**src/rtl/gen_pkg.sv**
```systemverilog
// Shared definitions for the iterative RV32M divide/remainder unit.
package gen_pkg;
    localparam int XLEN  = 32;
    localparam int CNT_W = 5;

    typedef enum logic [1:0] {
        OP_DIV  = 2'b00,
        OP_DIVU = 2'b01,
        OP_REM  = 2'b10,
        OP_REMU = 2'b11
    } op_e;

    typedef enum logic [1:0] {
        IDLE = 2'b00,
        CALC = 2'b01,
        FIX  = 2'b10
    } state_e;
endpackage

```
**src/rtl/gen_div_step.sv**
```systemverilog
// One restoring-division iteration: shift in the next dividend bit and trial-subtract.
module gen_div_step #(
    parameter int XLEN = 32
) (
    input  logic [XLEN-1:0] rem,
    input  logic [XLEN-1:0] quo,
    input  logic [XLEN-1:0] divisor,
    output logic [XLEN-1:0] next_rem,
    output logic [XLEN-1:0] next_quo
);
    logic [XLEN:0] w_shift;
    logic [XLEN:0] w_diff;

    always_comb begin
        w_shift = {rem, quo[XLEN-1]};
        w_diff  = w_shift - {1'b0, divisor};
        // A failed trial leaves a partial remainder below the divisor, so it fits XLEN bits.
        if (!w_diff[XLEN]) begin
            next_rem = w_diff[XLEN-1:0];
            next_quo = {quo[XLEN-2:0], 1'b1};
        end else begin
            next_rem = w_shift[XLEN-1:0];
            next_quo = {quo[XLEN-2:0], 1'b0};
        end
    end
endmodule

```
**src/rtl/gen_div.sv**
```systemverilog
// RV32M DIV/DIVU/REM/REMU unit: one quotient bit per clock, result on the register-file write port.
module gen_div #(
    parameter int XLEN  = 32,
    parameter int CNT_W = 5
) (
    input  logic            m_clock,
    input  logic            rst_n,
    input  logic            start,
    input  logic            kill,
    input  logic [1:0]      op,
    input  logic [4:0]      rd_in,
    input  logic [XLEN-1:0] a,
    input  logic [XLEN-1:0] b,
    output logic            busy,
    output logic            rd,
    output logic [4:0]      rd_n,
    output logic [XLEN-1:0] wd
);
    import gen_pkg::*;

    state_e            r_state, w_next;
    logic [CNT_W-1:0]  r_cnt;
    logic [1:0]        r_op;
    logic [4:0]        r_rdidx;
    logic [XLEN-1:0]   r_rem, r_quo, r_div;
    logic              r_neg_q, r_neg_r;
    logic              r_busy, r_rd;
    logic [4:0]        r_rdn;
    logic [XLEN-1:0]   r_wd;

    logic              w_signed, w_div0, w_ovf, w_special;
    logic [XLEN-1:0]   w_abs_a, w_abs_b;
    logic [XLEN-1:0]   w_step_rem, w_step_quo;
    logic [XLEN-1:0]   w_q_fix, w_r_fix, w_result;

    gen_div_step #(.XLEN(XLEN)) u_step (
        .rem      (r_rem),
        .quo      (r_quo),
        .divisor  (r_div),
        .next_rem (w_step_rem),
        .next_quo (w_step_quo)
    );

    always_comb begin
        w_signed  = (op == OP_DIV) || (op == OP_REM);
        w_div0    = (b == '0);
        w_ovf     = w_signed && (a == {1'b1, {(XLEN-1){1'b0}}}) && (b == '1);
        w_special = w_div0 || w_ovf;
        w_abs_a   = (w_signed && a[XLEN-1]) ? -a : a;
        w_abs_b   = (w_signed && b[XLEN-1]) ? -b : b;
        w_q_fix   = r_neg_q ? -r_quo : r_quo;
        w_r_fix   = r_neg_r ? -r_rem : r_rem;
        w_result  = r_op[1] ? w_r_fix : w_q_fix;
    end

    always_comb begin
        w_next = r_state;
        case (r_state)
            IDLE: if (start && !kill) w_next = w_special ? FIX : CALC;
            CALC: begin
                if (kill)
                    w_next = IDLE;
                else if (r_cnt == '1)
                    w_next = FIX;
            end
            FIX:     w_next = IDLE;
            default: w_next = IDLE;
        endcase
    end

    always_ff @(posedge m_clock or negedge rst_n) begin
        if (!rst_n) begin
            r_state <= IDLE;
            r_busy  <= 1'b0;
            r_rd    <= 1'b0;
        end else begin
            r_state <= w_next;
            r_busy  <= (w_next != IDLE);
            r_rd    <= (r_state == FIX) && !kill && (r_rdidx != '0);
        end
    end

    always_ff @(posedge m_clock or negedge rst_n) begin
        if (!rst_n) begin
            r_cnt   <= '0;
            r_op    <= '0;
            r_rdidx <= '0;
            r_rem   <= '0;
            r_quo   <= '0;
            r_div   <= '0;
            r_neg_q <= 1'b0;
            r_neg_r <= 1'b0;
            r_rdn   <= '0;
            r_wd    <= '0;
        end else begin
            case (r_state)
                IDLE: if (start && !kill) begin
                    r_op    <= op;
                    r_rdidx <= rd_in;
                    r_cnt   <= '0;
                    r_div   <= w_abs_b;
                    // Specials preload the final result with no sign correction left to apply.
                    if (w_div0) begin
                        r_quo   <= '1;
                        r_rem   <= a;
                        r_neg_q <= 1'b0;
                        r_neg_r <= 1'b0;
                    end else if (w_ovf) begin
                        r_quo   <= a;
                        r_rem   <= '0;
                        r_neg_q <= 1'b0;
                        r_neg_r <= 1'b0;
                    end else begin
                        r_quo   <= w_abs_a;
                        r_rem   <= '0;
                        r_neg_q <= w_signed && (a[XLEN-1] ^ b[XLEN-1]);
                        r_neg_r <= w_signed && a[XLEN-1];
                    end
                end
                CALC: if (!kill) begin
                    r_rem <= w_step_rem;
                    r_quo <= w_step_quo;
                    r_cnt <= r_cnt + 1'b1;
                end
                FIX: if (!kill) begin
                    r_wd  <= w_result;
                    r_rdn <= r_rdidx;
                end
                default: ;
            endcase
        end
    end

    assign busy = r_busy;
    assign rd   = r_rd;
    assign rd_n = r_rdn;
    assign wd   = r_wd;
endmodule

```
**config.mk**
```make
export PLATFORM = ihp-sg13g2
export DESIGN_NAME = gen_div
export DESIGN_NICKNAME = d
export VERILOG_FILES = /design/src/rtl/gen_pkg.sv /design/src/rtl/gen_div_step.sv /design/src/rtl/gen_div.sv
export SDC_FILE = /design/constraint.sdc
export NUM_CORES = 1
export LEC_CHECK = 0
export ABC_AREA = 1
export BUFFER_PORTS_ARGS = -buffer_cell sg13g2_buf_1
export CAP_MARGIN = 10
export CORE_ASPECT_RATIO = 1.4
export CORE_MARGIN = 35
export CORE_UTILIZATION = 28
export DETAILED_ROUTE_END_ITERATION = 8
export PLACE_DENSITY_LB_ADDON = 0.1
export SYNTH_ARGS = -nofsm -noshare
export SYNTH_HDL_FRONTEND = slang
export SYNTH_SLANG_ARGS = --single-unit
```
**constraint.sdc**
```tcl
create_clock -name m_clock -period 10 [get_ports m_clock]
set_input_delay 2 -clock m_clock [delete_from_list [all_inputs] [get_ports m_clock]]
set_output_delay 2 -clock m_clock [all_outputs]
set_load 0.05 [all_outputs]
```
# [Yosys cells after proc, flatten, opt, wreduce, memory -nomap -nowiden]
# Cells that the tools add are included.
[word_totals] regBits=151 inputBits=75 output_inout_bits=39 wordCells=77
[op_classes] n_addsub=6 eq_ne=8 muxes=28 bitwise=2 n_reduce_logical=20
[op_table] cell="two-way mux 32 bit" count=13
[op_table] cell="negator 32 bit" count=4
[op_table] cell="case mux 32 bit (2 select lines)" count=2
[op_table] cell="equality test 32 bit, second input constant" count=2
[op_table] cell="subtractor 33 x 32 -> 33 bit" count=1
[op_table] cell="zero test 32 bit" count=1
[op_table] cell="two-way mux 5 bit" count=2
[op_table] cell="case mux 5 bit (2 select lines)" count=1
[op_table] cell="logical AND 1 bit" count=8
[op_table] cell="two-way mux 2 bit" count=4
[op_table] cell="adder 5 x 1 -> 5 bit, second input constant" count=1
[op_table] cell="equality test 5 bit, second input constant" count=1
[op_table] cell="two-way mux 1 bit" count=5
[op_table] cell="nonzero test 5 bit" count=1
[op_table] cell="equality test 2 bit, second input constant" count=2
[op_table] cell="zero test 2 bit" count=2
[op_table] cell="!= test 2 bit, second input constant" count=2
[op_table] cell="case mux 2 bit (2 select lines)" count=1
[op_table] cell="AND reduction 2 bit" count=2
[op_table] cell="nonzero test 2 bit" count=2
[op_table] cell="AND reduction 3 bit" count=1
[op_table] cell="equality test 2 x 1 -> 1 bit, second input constant" count=1
[op_table] cell="logical OR 1 bit" count=2
[op_table] cell="zero test 1 bit" count=1
[op_table] cell="2 further kinds" count=2

# [Longest topological paths before layout]
# Gate-level depths: netlist of run 1.
[depth] ltp_word=9 ltp_mapped=40 ltp_nobuf=39

# [Cells and area by module]
# A second synthesis of run 1 with hierarchy kept.
[hier_totals] cells_unflattened=1568 area_unflattened_um2=20123.3
[by_module_without_submodules] module="gen_div" instances=1 cells_each=1185 area_each_um2=16589.3 seq_area_each_um2=7348.3
[by_module_without_submodules] module="gen_div_step" instances=1 cells_each=383 area_each_um2=3534.0 seq_area_each_um2=0.0

# [Worst setup path after synthesis of run 1]
# OpenSTA, ideal clock, no wires.
[synth_path] path_type="input to register" start="input b[0]" end="register r_rem[31]" setup_time_ns=0.123 t_arrival_ns=4.510 required_ns=9.877 slack_ns=5.367 cell_stages=34 path_buffers=1 cell_sequence="inv_1 nand3_1 nand2b_2 nor3_2 nand3_1 nand2b_1 nor2_2 inv_2 nor3_2 nand2b_1 nor2_2 inv_1 nor2_2 inv_2 nor3_2 nand2b_2 nor3_2 nand2b_2 nor3_2 nand2b_2 nor2_1 nand2b_1 nor2_2 inv_2 nor3_2 nand3b_1 nor2_2 inv_2 nor2_2 buf_8 inv_2 o21ai_1 a21oi_1 a21oi_1"
[synth_lines] item="start, declared" line_no="gen_div.sv:13" source="input logic [XLEN-1:0] b,"
[synth_lines] item="end signal, assigned" line_no="gen_div.sv:121" source="r_rem <= w_step_rem;"
[synth_lines] item="end, declared" line_no="gen_div.sv:25" source="logic [XLEN-1:0] r_rem, r_quo, r_div;"

==> metrics.txt, run 1 <==
final wirelength=50300 microns; global-route wire length before repair=74600 microns; CTS tree=built; Pint=0.00190 W; Root Buffer=buf_16; Slew headroom=78.5%; final setup violation count=0; Ports=114; die area=113000 sq um; CTS Buf Count=49; Critical Path RT=10.17 ns; Post-synth top cells=nand2_1, a21oi_1, nor2_1; most common cell in the synthesized netlist=nand2_1; failing checks=fanout limit; Leak=3010 nW; area share of the largest cell type after synthesis=37.3%; fillers=4740; Logic pwr share=23.4%; initial antenna violation count=0; Post-synth top flop=dfrbpq_1; Vias=10100; sequential-to-total area share from yosys stat=37.3%; Sequential Power Share=39.8%; Pwr Density=118 nW/um^2; Syn Nets=1567; fin util=32.5%; Synthesis Warnings=1; Crit. End Element=flip-flop; pin count of the biggest net entering global routing=17; Synth-to-Final Area Change=14.4%; Crit Path Max Fanout=8; GP Congestion=0.507; Final Hold Fails=0; Worst-Skew Late Latency=0.30 ns; post-layout min period=5.39 ns; htree depth=5; Yosys top cell by area=dfrbpq_1; Power Total=0.00265 W; clock-pin transition on the worst setup and hold timing paths=0.02 ns; vias in the first global route=10400; drt first pass iters=4; Worst-Margin Slew=0.538 ns; Metal2 wire length=25400 microns; Initial Util=28.4%; mean area per synthesized cell=13.2 sq um; Cell Area, Placed=20300 sq um; Critical Path Slowest Stage Cell=buf_1; Net count, final=1760; core area=69300 sq um; Via density=5.98; status=finished with violations; cell area after synthesis=19700 sq um; Max Fclk=185 MHz; final antenna diode count=0; DIE WIDTH=294 microns; Port Buf Inserts=113; unrepaired setup endpoints after global routing=no; DRC=0; Synth area leaders=dfrbpq_1, a21oi_1, nand2_1, nor2_1, o21ai_1; Detailed Route Iter0 Violations=419; total congestion overflow=0; Metal3 WL=24200 microns; CTS resizes=0; share of layout cells above drive strength 1=8.15%; WS Path Type=in -> reg; design area=22500 sq um; Setup crit start kind=primary input; crit path DAT=5.56 ns; power share of the clock group=36.8%; DP Wirelength=42100 microns; Layout Skew=0.00879 ns; pins over their fanout limit=1; Max VDD drop=0.00222 V; Wirelength per Cell=29.7 microns; Die Y=384 microns; Max stage delay on crit path=0.21 ns; Clock Tree Buf Depth=3; Final Slew Violations=0; Final ANT Viol Nets=0; setup_tns=0 ns; number of distinct library cells after synthesis=34; MaxCap Viol Count=0; Rows=82; cts hold-fix bufs=0; switching power=0.000744 W; Metal4 wire length=719 microns; Tap Cells=0; final worst path period share=53.9%; Yosys reg bits=150; Sw Share=28.1%; Post-CTS Setup Bufs=0; post-synthesis instance total=1492; Total GRT Usage=5.86%; Hold Crit Class=reg -> reg; Clock Sinks=150
## power by group through the flow
stage / Combinational (W) / Sequential [W] / Clock [W]
floorplan: 0.000509 / 0.00103 / 0
global placement: 0.000622 / 0.00106 / 0
finish: 0.000619 / 0.00106 / 0.000976
global route: 0.000710 / 0.00107 / 0.00102
CTS: 0.000628 / 0.00106 / 0.000987
detailed placement: 0.000626 / 0.00106 / 0
## through the flow
stage | hold slack (ns) | worst slack (ns) | std cells
floorplan | 0.262 | 5.37 | 1492
global placement | 0.272 | 4.26 | 1634
detailed placement | 0.282 | 4.29 | 1634
CTS | 0.288 | 4.62 | 1693
global route | 0.304 | 4.26 | 1693
finish | 0.285 | 4.61 | 1693
## per-layer routing
| layer | track usage [%] | share of wire [%] |
|---|---|---|
| Metal5 | 0 | 0 |
| Metal4 | 0 | 1.4 |
| Metal3 | 10.3 | 48 |
| Metal2 | 13.4 | 50 |
## state kept, by name, summed over array words and instances (netlist names)
name / cells
wd: 32
r_rem: 32
r_op: 1
r_cnt: 5
r_neg_r: 1
r_state: 2
busy: 1
r_rdidx: 5
r_quo: 32
rd: 1
r_div: 32
r_neg_q: 1
rd_n: 5
## layout make-up
| cell class | instances | area [sq um] | area share, % |
|---|---|---|---|
| clock buffer | 49 | 2220 | 9.86 |
| inverter | 157 | 913 | 4.05 |
| clock inverter | 10 | 54.4 | 0.242 |
| sequential | 150 | 7350 | 32.6 |
| multi-input combinational | 1104 | 10400 | 46.1 |
| timing repair buffer | 223 | 1620 | 7.18 |
## cells in the final DEF (no fill, tap or decap), drive strengths merged, types with 25 or more instances in the layout
master  instances
buf           272
nor2          208
nand2         206
a21oi         189
inv           167
dfrbpq        150
o21ai         138
nand3         101
xnor2          62
nand2b         35
a22oi          32
a21o           27
xor2           25
## cells by family after synthesis
kind of cell	share of synthesized area [%]
buf+inv	9.97
simple gates	26.4
compound gates	18.7
mux	1.20
xor+xnor	6.41
flops	37.3
## critical path: cells and delay by family
family | cells | cell delay [ns]
AO/OA/AOI/OAI | 2 | 0.20
buffers and inverters | 11 | 1.03
AND/OR/NAND/NOR | 24 | 2.33
## path summary, 6_finish.rpt
kind	start	slack, ns	cells after the start	endpoint
max in group asynchronous	rst_n	6.51	7	rd_n[0]$_DFFE_PN0P_
worst max-delay path	b[1]	4.61	37	r_rem[9]$_DFFE_PN0P_
worst min-delay path	rd_n[4]$_DFFE_PN0P_	0.29	2	rd_n[4]$_DFFE_PN0P_
worst max register to register	r_quo[31]$_DFFE_PN0P_	6.03	38	r_rem[18]$_DFFE_PN0P_
worst min register to register	rd_n[4]$_DFFE_PN0P_	0.29	2	rd_n[4]$_DFFE_PN0P_
min in group asynchronous	rst_n	2.01	1	r_quo[7]$_DFFE_PN0P_
Note: power is estimated with default switching activity, not from simulation.
==> run 2: changes to the inputs <==
==> constraint.sdc (replaced) <==
create_clock -name m_clock -period 4.64 [get_ports m_clock]
set_input_delay 0.928 -clock m_clock [delete_from_list [all_inputs] [get_ports m_clock]]
set_output_delay 0.928 -clock m_clock [all_outputs]
set_load 0.05 [all_outputs]
==> run 2 against run 1 <==
  * The flow still finishes with violations (fanout limit)
  * Non-clock buffer count rose by 5
  * Highest routed layer is now Metal5
  * Die area did not move
  * Design area rose by 0.27%
  * Routed wire length rose by 2.0%
  * Cell count rose by 0.30%
  * Global-route usage rose by 0.095 points
  * Utilization rose by 0.089 points
  * Largest power group unchanged
  * Combinational power rose by 120%
  * Sequential share of layout area fell by 0.089 points
==> metrics.txt, run 2 (synthesis results as in run 1) <==
Vias=10100 (about the same); Metal2 wire length=26200 microns (was 25400 microns); Detailed Route Iter0 Violations=433 (was 419); share of layout cells above drive strength 1=8.30% (was 8.15%); Root Buffer=buf_16 (unchanged); Critical Path RT=4.81 ns (was 10.17 ns); pins over their fanout limit=1 (unchanged); CTS resizes=0 (unchanged); switching power=0.00161 W (was 0.000744 W); die area=113000 sq um (unchanged); Setup crit start kind=primary input (unchanged); Die Y=384 microns (unchanged); Clock Sinks=150 (unchanged); Max VDD drop=0.00343 V (was 0.00222 V); WS Path Type=in -> reg (unchanged); commonest non-fill, non-tap cells in the layout=buf_1, nand2_1, a21oi_1, nor2_1, dfrbpq_1 (unchanged); Final ANT Viol Nets=0 (unchanged); failing checks=fanout limit (unchanged); CTS Buf Count=49 (unchanged); vias in the first global route=10600 (was 10400); fillers=4725 (was 4740); Synth-to-Final Area Change=14.8% (was 14.4%); Logic pwr share=23.5% (was 23.4%); DIE WIDTH=294 microns (unchanged); htree depth=5 (unchanged); crit path DAT=4.12 ns (was 5.56 ns); CTS tree=built (unchanged); fin util=32.6% (was 32.5%); WHS=0.279 ns (was 0.285 ns); Final Slew Violations=0 (unchanged); Leak=3020 nW (was 3010 nW); most common cell after layout, fill and taps aside=buf_1 (unchanged); register area=7350 sq um (unchanged); DRC=0 (unchanged); Wirelength per Cell=30.2 microns (was 29.7 microns); status=finished with violations (unchanged); Critical Path Slowest Stage Cell=nand3b_1 (was buf_1); Hold Crit Class=reg -> reg (unchanged); final worst path period share=85.0%; Clock Tree Buf Depth=3 (unchanged); Metal3 WL=24500 microns (was 24200 microns); GP Congestion=0.509 (was 0.507); Via density=5.94 (was 5.98); Net count, final=1765 (was 1760); Sw Share=28.1% (about the same); Port Buf Inserts=113 (unchanged); setup_tns=0 ns (unchanged); final wirelength=51300 microns (was 50300 microns); cts hold-fix bufs=0 (unchanged); initial antenna violation count=0 (unchanged); pin count of the biggest net entering global routing=17 (unchanged); DP Wirelength=42900 microns (was 42100 microns); Rows=82 (unchanged); total congestion overflow=0 (unchanged); unrepaired setup endpoints after global routing=no (unchanged); Final Hold Fails=0 (unchanged); MaxCap Viol Count=0 (unchanged); power share of the clock group=36.8% (about the same); post-layout min period=3.94 ns; drt first pass iters=4 (unchanged); Crit Path Max Fanout=8 (unchanged); Metal4 wire length=594 microns (was 719 microns); Sequential Power Share=39.7% (was 39.8%); global-route wire length before repair=75800 microns (was 74600 microns); design area=22600 sq um (was 22500 sq um); Max Fclk=254 MHz; Worst-Margin Slew=0.542 ns (was 0.538 ns); Tap Cells=0 (unchanged); Cell Area, Placed=20300 sq um (about the same); Pwr Density=253 nW/um^2 (was 118 nW/um^2); core area=69300 sq um (unchanged); Slew headroom=78.4% (was 78.5%); final antenna diode count=0 (unchanged); Max stage delay on crit path=0.16 ns (was 0.21 ns); Initial Util=28.4% (unchanged); Layout Skew=0.00957 ns (was 0.00879 ns); Total GRT Usage=5.96% (was 5.86%); final setup violation count=0 (unchanged); Crit. End Element=flip-flop (unchanged); Post-CTS Setup Bufs=0 (unchanged); clock-pin transition on the worst setup and hold timing paths=0.02 ns (about the same); Ports=114 (unchanged); Worst-Skew Late Latency=0.30 ns (about the same); Multi-input gate area=10400 sq um (unchanged); Pint=0.00411 W (was 0.00190 W)
-- run 2: changes by cell type in the layout (fill, tap and decap cells not counted) --
cell   delta
buf_2     +1
buf_8     +1
buf_4     +1
buf_1     +2
-- run 2: layout make-up --
class | instances | share of cell area (%)
inverters | 157 | 4.04
repair buffers | 228 | 7.44
clock buffers | 49 | 9.84
flip-flops and latches | 150 | 32.5
multi-input cells | 1104 | 45.9
clock inverters | 10 | 0.241
-- run 2: worst max-delay path: cells and delay by family --
| family | cells | cell delay, ns |
|---|---|---|
| and+or+nand+nor | 25 | 2.44 |
| buffers and inverters | 9 | 0.59 |
| AOI/OAI and AO/OA | 2 | 0.13 |
-- run 2: final timing paths --
kind / start / cells after the start / slack, ns / endpoint
min: r_cnt[4]$_DFFE_PN0P_ / 2 / 0.28 / r_cnt[4]$_DFFE_PN0P_
max reg2reg: r_quo[31]$_DFFE_PN0P_ / 37 / 0.78 / r_rem[4]$_DFFE_PN0P_
max: b[1] / 36 / 0.70 / r_rem[11]$_DFFE_PN0P_
min in group asynchronous: rst_n / 1 / 0.95 / wd[8]$_DFFE_PN0P_
max in group asynchronous: rst_n / 5 / 2.68 / r_div[28]$_DFFE_PN0P_
min reg2reg: r_cnt[4]$_DFFE_PN0P_ / 2 / 0.28 / r_cnt[4]$_DFFE_PN0P_
-- run 2: routing by layer --
metal / vias up / part of all wire, % / global-route usage (%)
Metal4: 2 / 1.2 / 0
Metal3: 108 / 48 / 10.3
Metal2: 4548 / 51 / 13.7
Metal1: 5430 / - / -
Metal5: - / 0.023 / 0
-- run 2: power by group through the flow --
stage / Clock [W] / Combinational (W) / Sequential, W
global route: 0.00219 / 0.00154 / 0.00231
global placement: 0 / 0.00136 / 0.00229
floorplan: 0 / 0.00110 / 0.00222
finish: 0.00210 / 0.00134 / 0.00227
detailed placement: 0 / 0.00136 / 0.00229
CTS: 0.00213 / 0.00136 / 0.00228
-- run 2: metrics by stage --
| stage | power [W] | setup WS [ns] | cells |
|---|---|---|---|
| 2_1_floorplan | 0.00332 | 1.08 | 1492 |
| 3_3_place_gp | 0.00365 | 0.527 | 1639 |
| 3_5_place_dp | 0.00365 | 0.430 | 1639 |
| 4_1_cts | 0.00577 | 0.755 | 1698 |
| 5_1_grt | 0.00604 | 0.212 | 1698 |
| 6_report | 0.00572 | 0.697 | 1698 |
==> run 3: changes to the inputs <==
--- a/config.mk
+++ b/config.mk
@@ -5,7 +5,7 @@
 export SDC_FILE = /design/constraint.sdc
 export NUM_CORES = 1
 export LEC_CHECK = 0
-export ABC_AREA = 1
+export ABC_AREA = 0
 export BUFFER_PORTS_ARGS = -buffer_cell sg13g2_buf_1
 export CAP_MARGIN = 10
 export CORE_ASPECT_RATIO = 1.4
==> constraint.sdc (replaced) <==
create_clock -name m_clock -period 3.4 [get_ports m_clock]
set_input_delay 0.68 -clock m_clock [delete_from_list [all_inputs] [get_ports m_clock]]
set_output_delay 0.68 -clock m_clock [all_outputs]
set_load 0.05 [all_outputs]
==> run 3 against run 2 <==
  * The run still ends with fanout limit unresolved
  * Non-clock buffer count grew 63
  * Critical path depth decreased by 24
  * Global-route usage up 0.35 points
  * Area after synthesis increased by 14%
  * Register-to-register slack worse by 0.25 ns
  * Clock power up 37%
  * Clock skew fell by 0.0034 ns
  * Hold slack got worse by 0.0049 ns
==> metrics.txt, run 3 <==
Pwr Density=346 nW/um^2 (was 253 nW/um^2); fin worst setup slack=0.533 ns (was 0.697 ns); Critical Path Slowest Stage Cell=nor4_1 (was nand3b_1); Synthesis Warnings=1 (unchanged); share of layout cells above drive strength 1=3.95% (was 8.30%); Final Hold Fails=0 (unchanged); Synth-to-Final Area Change=10.8% (was 14.8%); cts hold-fix bufs=0 (unchanged); pin count of the biggest net entering global routing=17 (unchanged); Max stage delay on crit path=0.43 ns (was 0.16 ns); most common cell in the synthesized netlist=o21ai_1 (was nand2_1); DIE WIDTH=309 microns (was 294 microns); final setup violation count=0 (unchanged); status=finished with violations (unchanged); Final ANT Viol Nets=0 (unchanged); setup_tns=0 ns (unchanged); initial antenna violation count=0 (unchanged); Sw Share=30.8% (was 28.1%); pre-CTS WS=0.314 ns (was 0.430 ns); Tap Cells=0 (unchanged); Critical Path RT=3.57 ns (was 4.81 ns); mux cell area share after synthesis=1.45% (was 1.20%); Initial Util=28.6% (was 28.4%); CTS Buf Count=49 (unchanged); Crit. End Element=flip-flop (unchanged); Multi-input gate area=12700 sq um (was 10400 sq um); CTS tree=built (unchanged); area share of the largest cell type after synthesis=32.7% (was 37.3%); Pint=0.00596 W (was 0.00411 W); crit-path most repeated cell=a221oi_1; Worst Path Buf+Inv=1 (was 9); Slew headroom=67.6% (was 78.4%); Setup crit start kind=flip-flop (was primary input); die area=125000 sq um (was 113000 sq um); register area=7350 sq um (unchanged); Post-CTS Setup Bufs=0 (unchanged); drt first pass iters=5 (was 4); htree depth=5 (unchanged); CTS resizes=0 (unchanged); Yosys top cell by area=dfrbpq_1 (unchanged); Synth area leaders=dfrbpq_1, o21ai_1, xnor2_1, buf_1, nand2_1 (was dfrbpq_1, a21oi_1, nand2_1, nor2_1, o21ai_1); clock-pin transition on the worst setup and hold timing paths=0.02 ns (about the same); Detailed Route Iter0 Violations=532 (was 433); post-synthesis instance total=1710 (was 1492); delay-heaviest family, CP=simple AND/OR/NAND/NOR gates (unchanged); DP Wirelength=50500 microns (was 42900 microns); Wirelength per Cell=33.1 microns (was 30.2 microns); global-route wire length before repair=89100 microns (was 75800 microns); pins over their fanout limit=1 (unchanged); Worst-Skew Late Latency=0.30 ns (about the same); final wirelength=60300 microns (was 51300 microns); commonest non-fill, non-tap cells in the layout=buf_1, o21ai_1, nand2_1, dfrbpq_1 (was buf_1, nand2_1, a21oi_1, nor2_1, dfrbpq_1); WHS=0.274 ns (was 0.279 ns); cells along the critical path=nor2b_1, a221oi_1, a221oi_1, o21ai_1, and3_1, or4_1, nand4_1, buf_1, a21oi_1, nor4_1, mux2_1, a22oi_1; vias in the first global route=12000 (was 10600); reg-to-reg critical path endpoint=r_rem[18]$_DFFE_PN0P_ (was r_rem[4]$_DFFE_PN0P_); post-layout min period=2.87 ns; core area=78600 sq um (was 69300 sq um); mean area per synthesized cell=13.1 sq um (was 13.2 sq um); Compound-Gate Fraction of Synth Area=17.1% (was 18.7%); Final Slew Violations=0 (unchanged); cell area after synthesis=22500 sq um (was 19700 sq um); Worst-Margin Slew=0.812 ns (was 0.542 ns); Worst R2R Path Depth=12 (was 37); hold path depth=2 (unchanged); Port Buf Inserts=113 (unchanged); final worst path period share=84.3%; number of distinct library cells after synthesis=35 (was 34); total congestion overflow=0 (unchanged); DRC=0 (unchanged); failing checks=fanout limit (unchanged); Rows=87 (was 82); Ports=114 (unchanged); Die Y=405 microns (was 384 microns); Via density=6.36 (was 5.94); Yosys reg bits=150 (unchanged); switching power=0.00265 W (was 0.00161 W); Max VDD drop=0.00656 V (was 0.00343 V); Net count, final=1888 (was 1765); WS Path Type=reg -> reg (was in -> reg); crit path DAT=3.04 ns (was 4.12 ns); Simple-Gate Fraction of Synth Area=27.6% (was 26.4%); Layout Skew=0.00616 ns (was 0.00957 ns); Total GRT Usage=6.31% (was 5.96%); Clock Sinks=150 (unchanged); Crit Path Max Fanout=5 (was 8); sink of the worst hold path=wd[5]$_DFFE_PN0P_ (was r_cnt[4]$_DFFE_PN0P_); Sequential Power Share=37.0% (was 39.7%); MaxCap Viol Count=0 (unchanged); post-synthesis xor/xnor area fraction=10.5% (was 6.41%); hold_sp=wd[5]$_DFFE_PN0P_ (was r_cnt[4]$_DFFE_PN0P_); main combinational cell family by area after synthesis=simple AND/OR/NAND/NOR gates (unchanged); GP Congestion=0.512 (was 0.509); power share of the clock group=33.4% (was 36.8%); final antenna diode count=0 (unchanged); fillers=5378 (was 4725); Crit Reg-Reg Startpoint=r_div[0]$_DFFE_PN0P_ (was r_quo[31]$_DFFE_PN0P_); most common cell after layout, fill and taps aside=buf_1 (unchanged); Leak=3460 nW (was 3020 nW); Max Fclk=349 MHz; Hold Crit Class=reg -> reg (unchanged); sequential-to-total area share from yosys stat=32.7% (was 37.3%); Root Buffer=buf_16 (unchanged); Syn Nets=1785 (was 1567); Clock Tree Buf Depth=3 (unchanged); Post-synth top cells=o21ai_1, buf_1, nand2_1 (was nand2_1, a21oi_1, nor2_1); reg2reg setup slack=0.53 ns (was 0.78 ns); Vias=11600 (was 10100); Post-synth top flop=dfrbpq_1 (unchanged); Logic pwr share=29.6% (was 23.5%); unrepaired setup endpoints after global routing=no (unchanged)
run 3: changes by cell type in the layout (fill, tap and decap cells not counted), sizes merged, moves of 37 or more:
cell   change
nor3      +43
o21ai     +58
xnor2     +48
inv       -94
nor2      -93
a21oi     -74
nand2     -37
buf       +63
run 3: tightest hold or removal path, delay by kind of cell, from the launching register on:
kind | cells | cell delay (ns)
AOI/OAI and AO/OA | 1 | 0.04
and+or+nand+nor | 1 | 0.03
DFF | 1 | 0.17
run 3: final cells by class:
cell class,count,area share [%]
multi-input combinational,1258,51.2
sequential,150,29.5
clock buffer,49,8.94
timing repair buffer,291,8.75
inverter,63,1.38
clock inverter,10,0.219
run 3: worst max-delay path by stage:
stage                         start                    end  slack (ns)  cells past startpoint
2_1_floorplan                  b[0]  r_quo[24]$_DFFE_PN0P_        0.72                     17
3_3_place_gp                   b[1]   r_rem[4]$_DFFE_PN0P_        0.37                     13
3_5_place_dp                   b[1]   r_rem[4]$_DFFE_PN0P_        0.31                     13
4_1_cts        r_div[0]$_DFFE_PN0P_  r_rem[18]$_DFFE_PN0P_        0.54                     12
5_1_grt        r_div[0]$_DFFE_PN0P_  r_rem[18]$_DFFE_PN0P_        0.38                     12
6_report       r_div[0]$_DFFE_PN0P_  r_rem[18]$_DFFE_PN0P_        0.53                     12
run 3: power by group through the flow:
stage	Clock [W]	Sequential (W)	Combinational, W
3_5_place_dp	0	0.00321	0.00255
2_1_floorplan	0	0.00292	0.00218
4_1_cts	0.00290	0.00320	0.00257
5_1_grt	0.00299	0.00325	0.00288
3_3_place_gp	0	0.00321	0.00255
6_report	0.00287	0.00319	0.00255
run 3: logic make-up (layout without fill, tap and decap cells):
logic type,Yosys count,after routing
and+or+nand+nor,687,687
AOI/OAI and AO/OA,391,391
buffers and inverters,302,413
xor gates and xnor gates,162,162
DFF,150,150
muxes,18,18
run 3: metal layers:
layer   GRT usage, %  wire length (microns)  vias to the layer above
Metal2          15.0                  31400                     5364
Metal4        0.0699                    987                        0
Metal5             0                      0                        -
Metal3          10.6                  27900                      128
Metal1             -                      -                     6084
run 3: stage by stage:
| step | util, % | instance area, sq um | total power [W] | cells |
|---|---|---|---|---|
| 2_1_floorplan | - | 22500 | 0.00510 | 1710 |
| 3_3_place_gp | 28.7 | 22600 | 0.00577 | 1762 |
| 3_5_place_dp | 28.7 | 22600 | 0.00577 | 1762 |
| 4_1_cts | 31.6 | 24900 | 0.00867 | 1821 |
| 5_1_grt | 31.6 | 24900 | 0.00911 | 1821 |
| 6_report | 31.6 | 24900 | 0.00861 | 1821 |
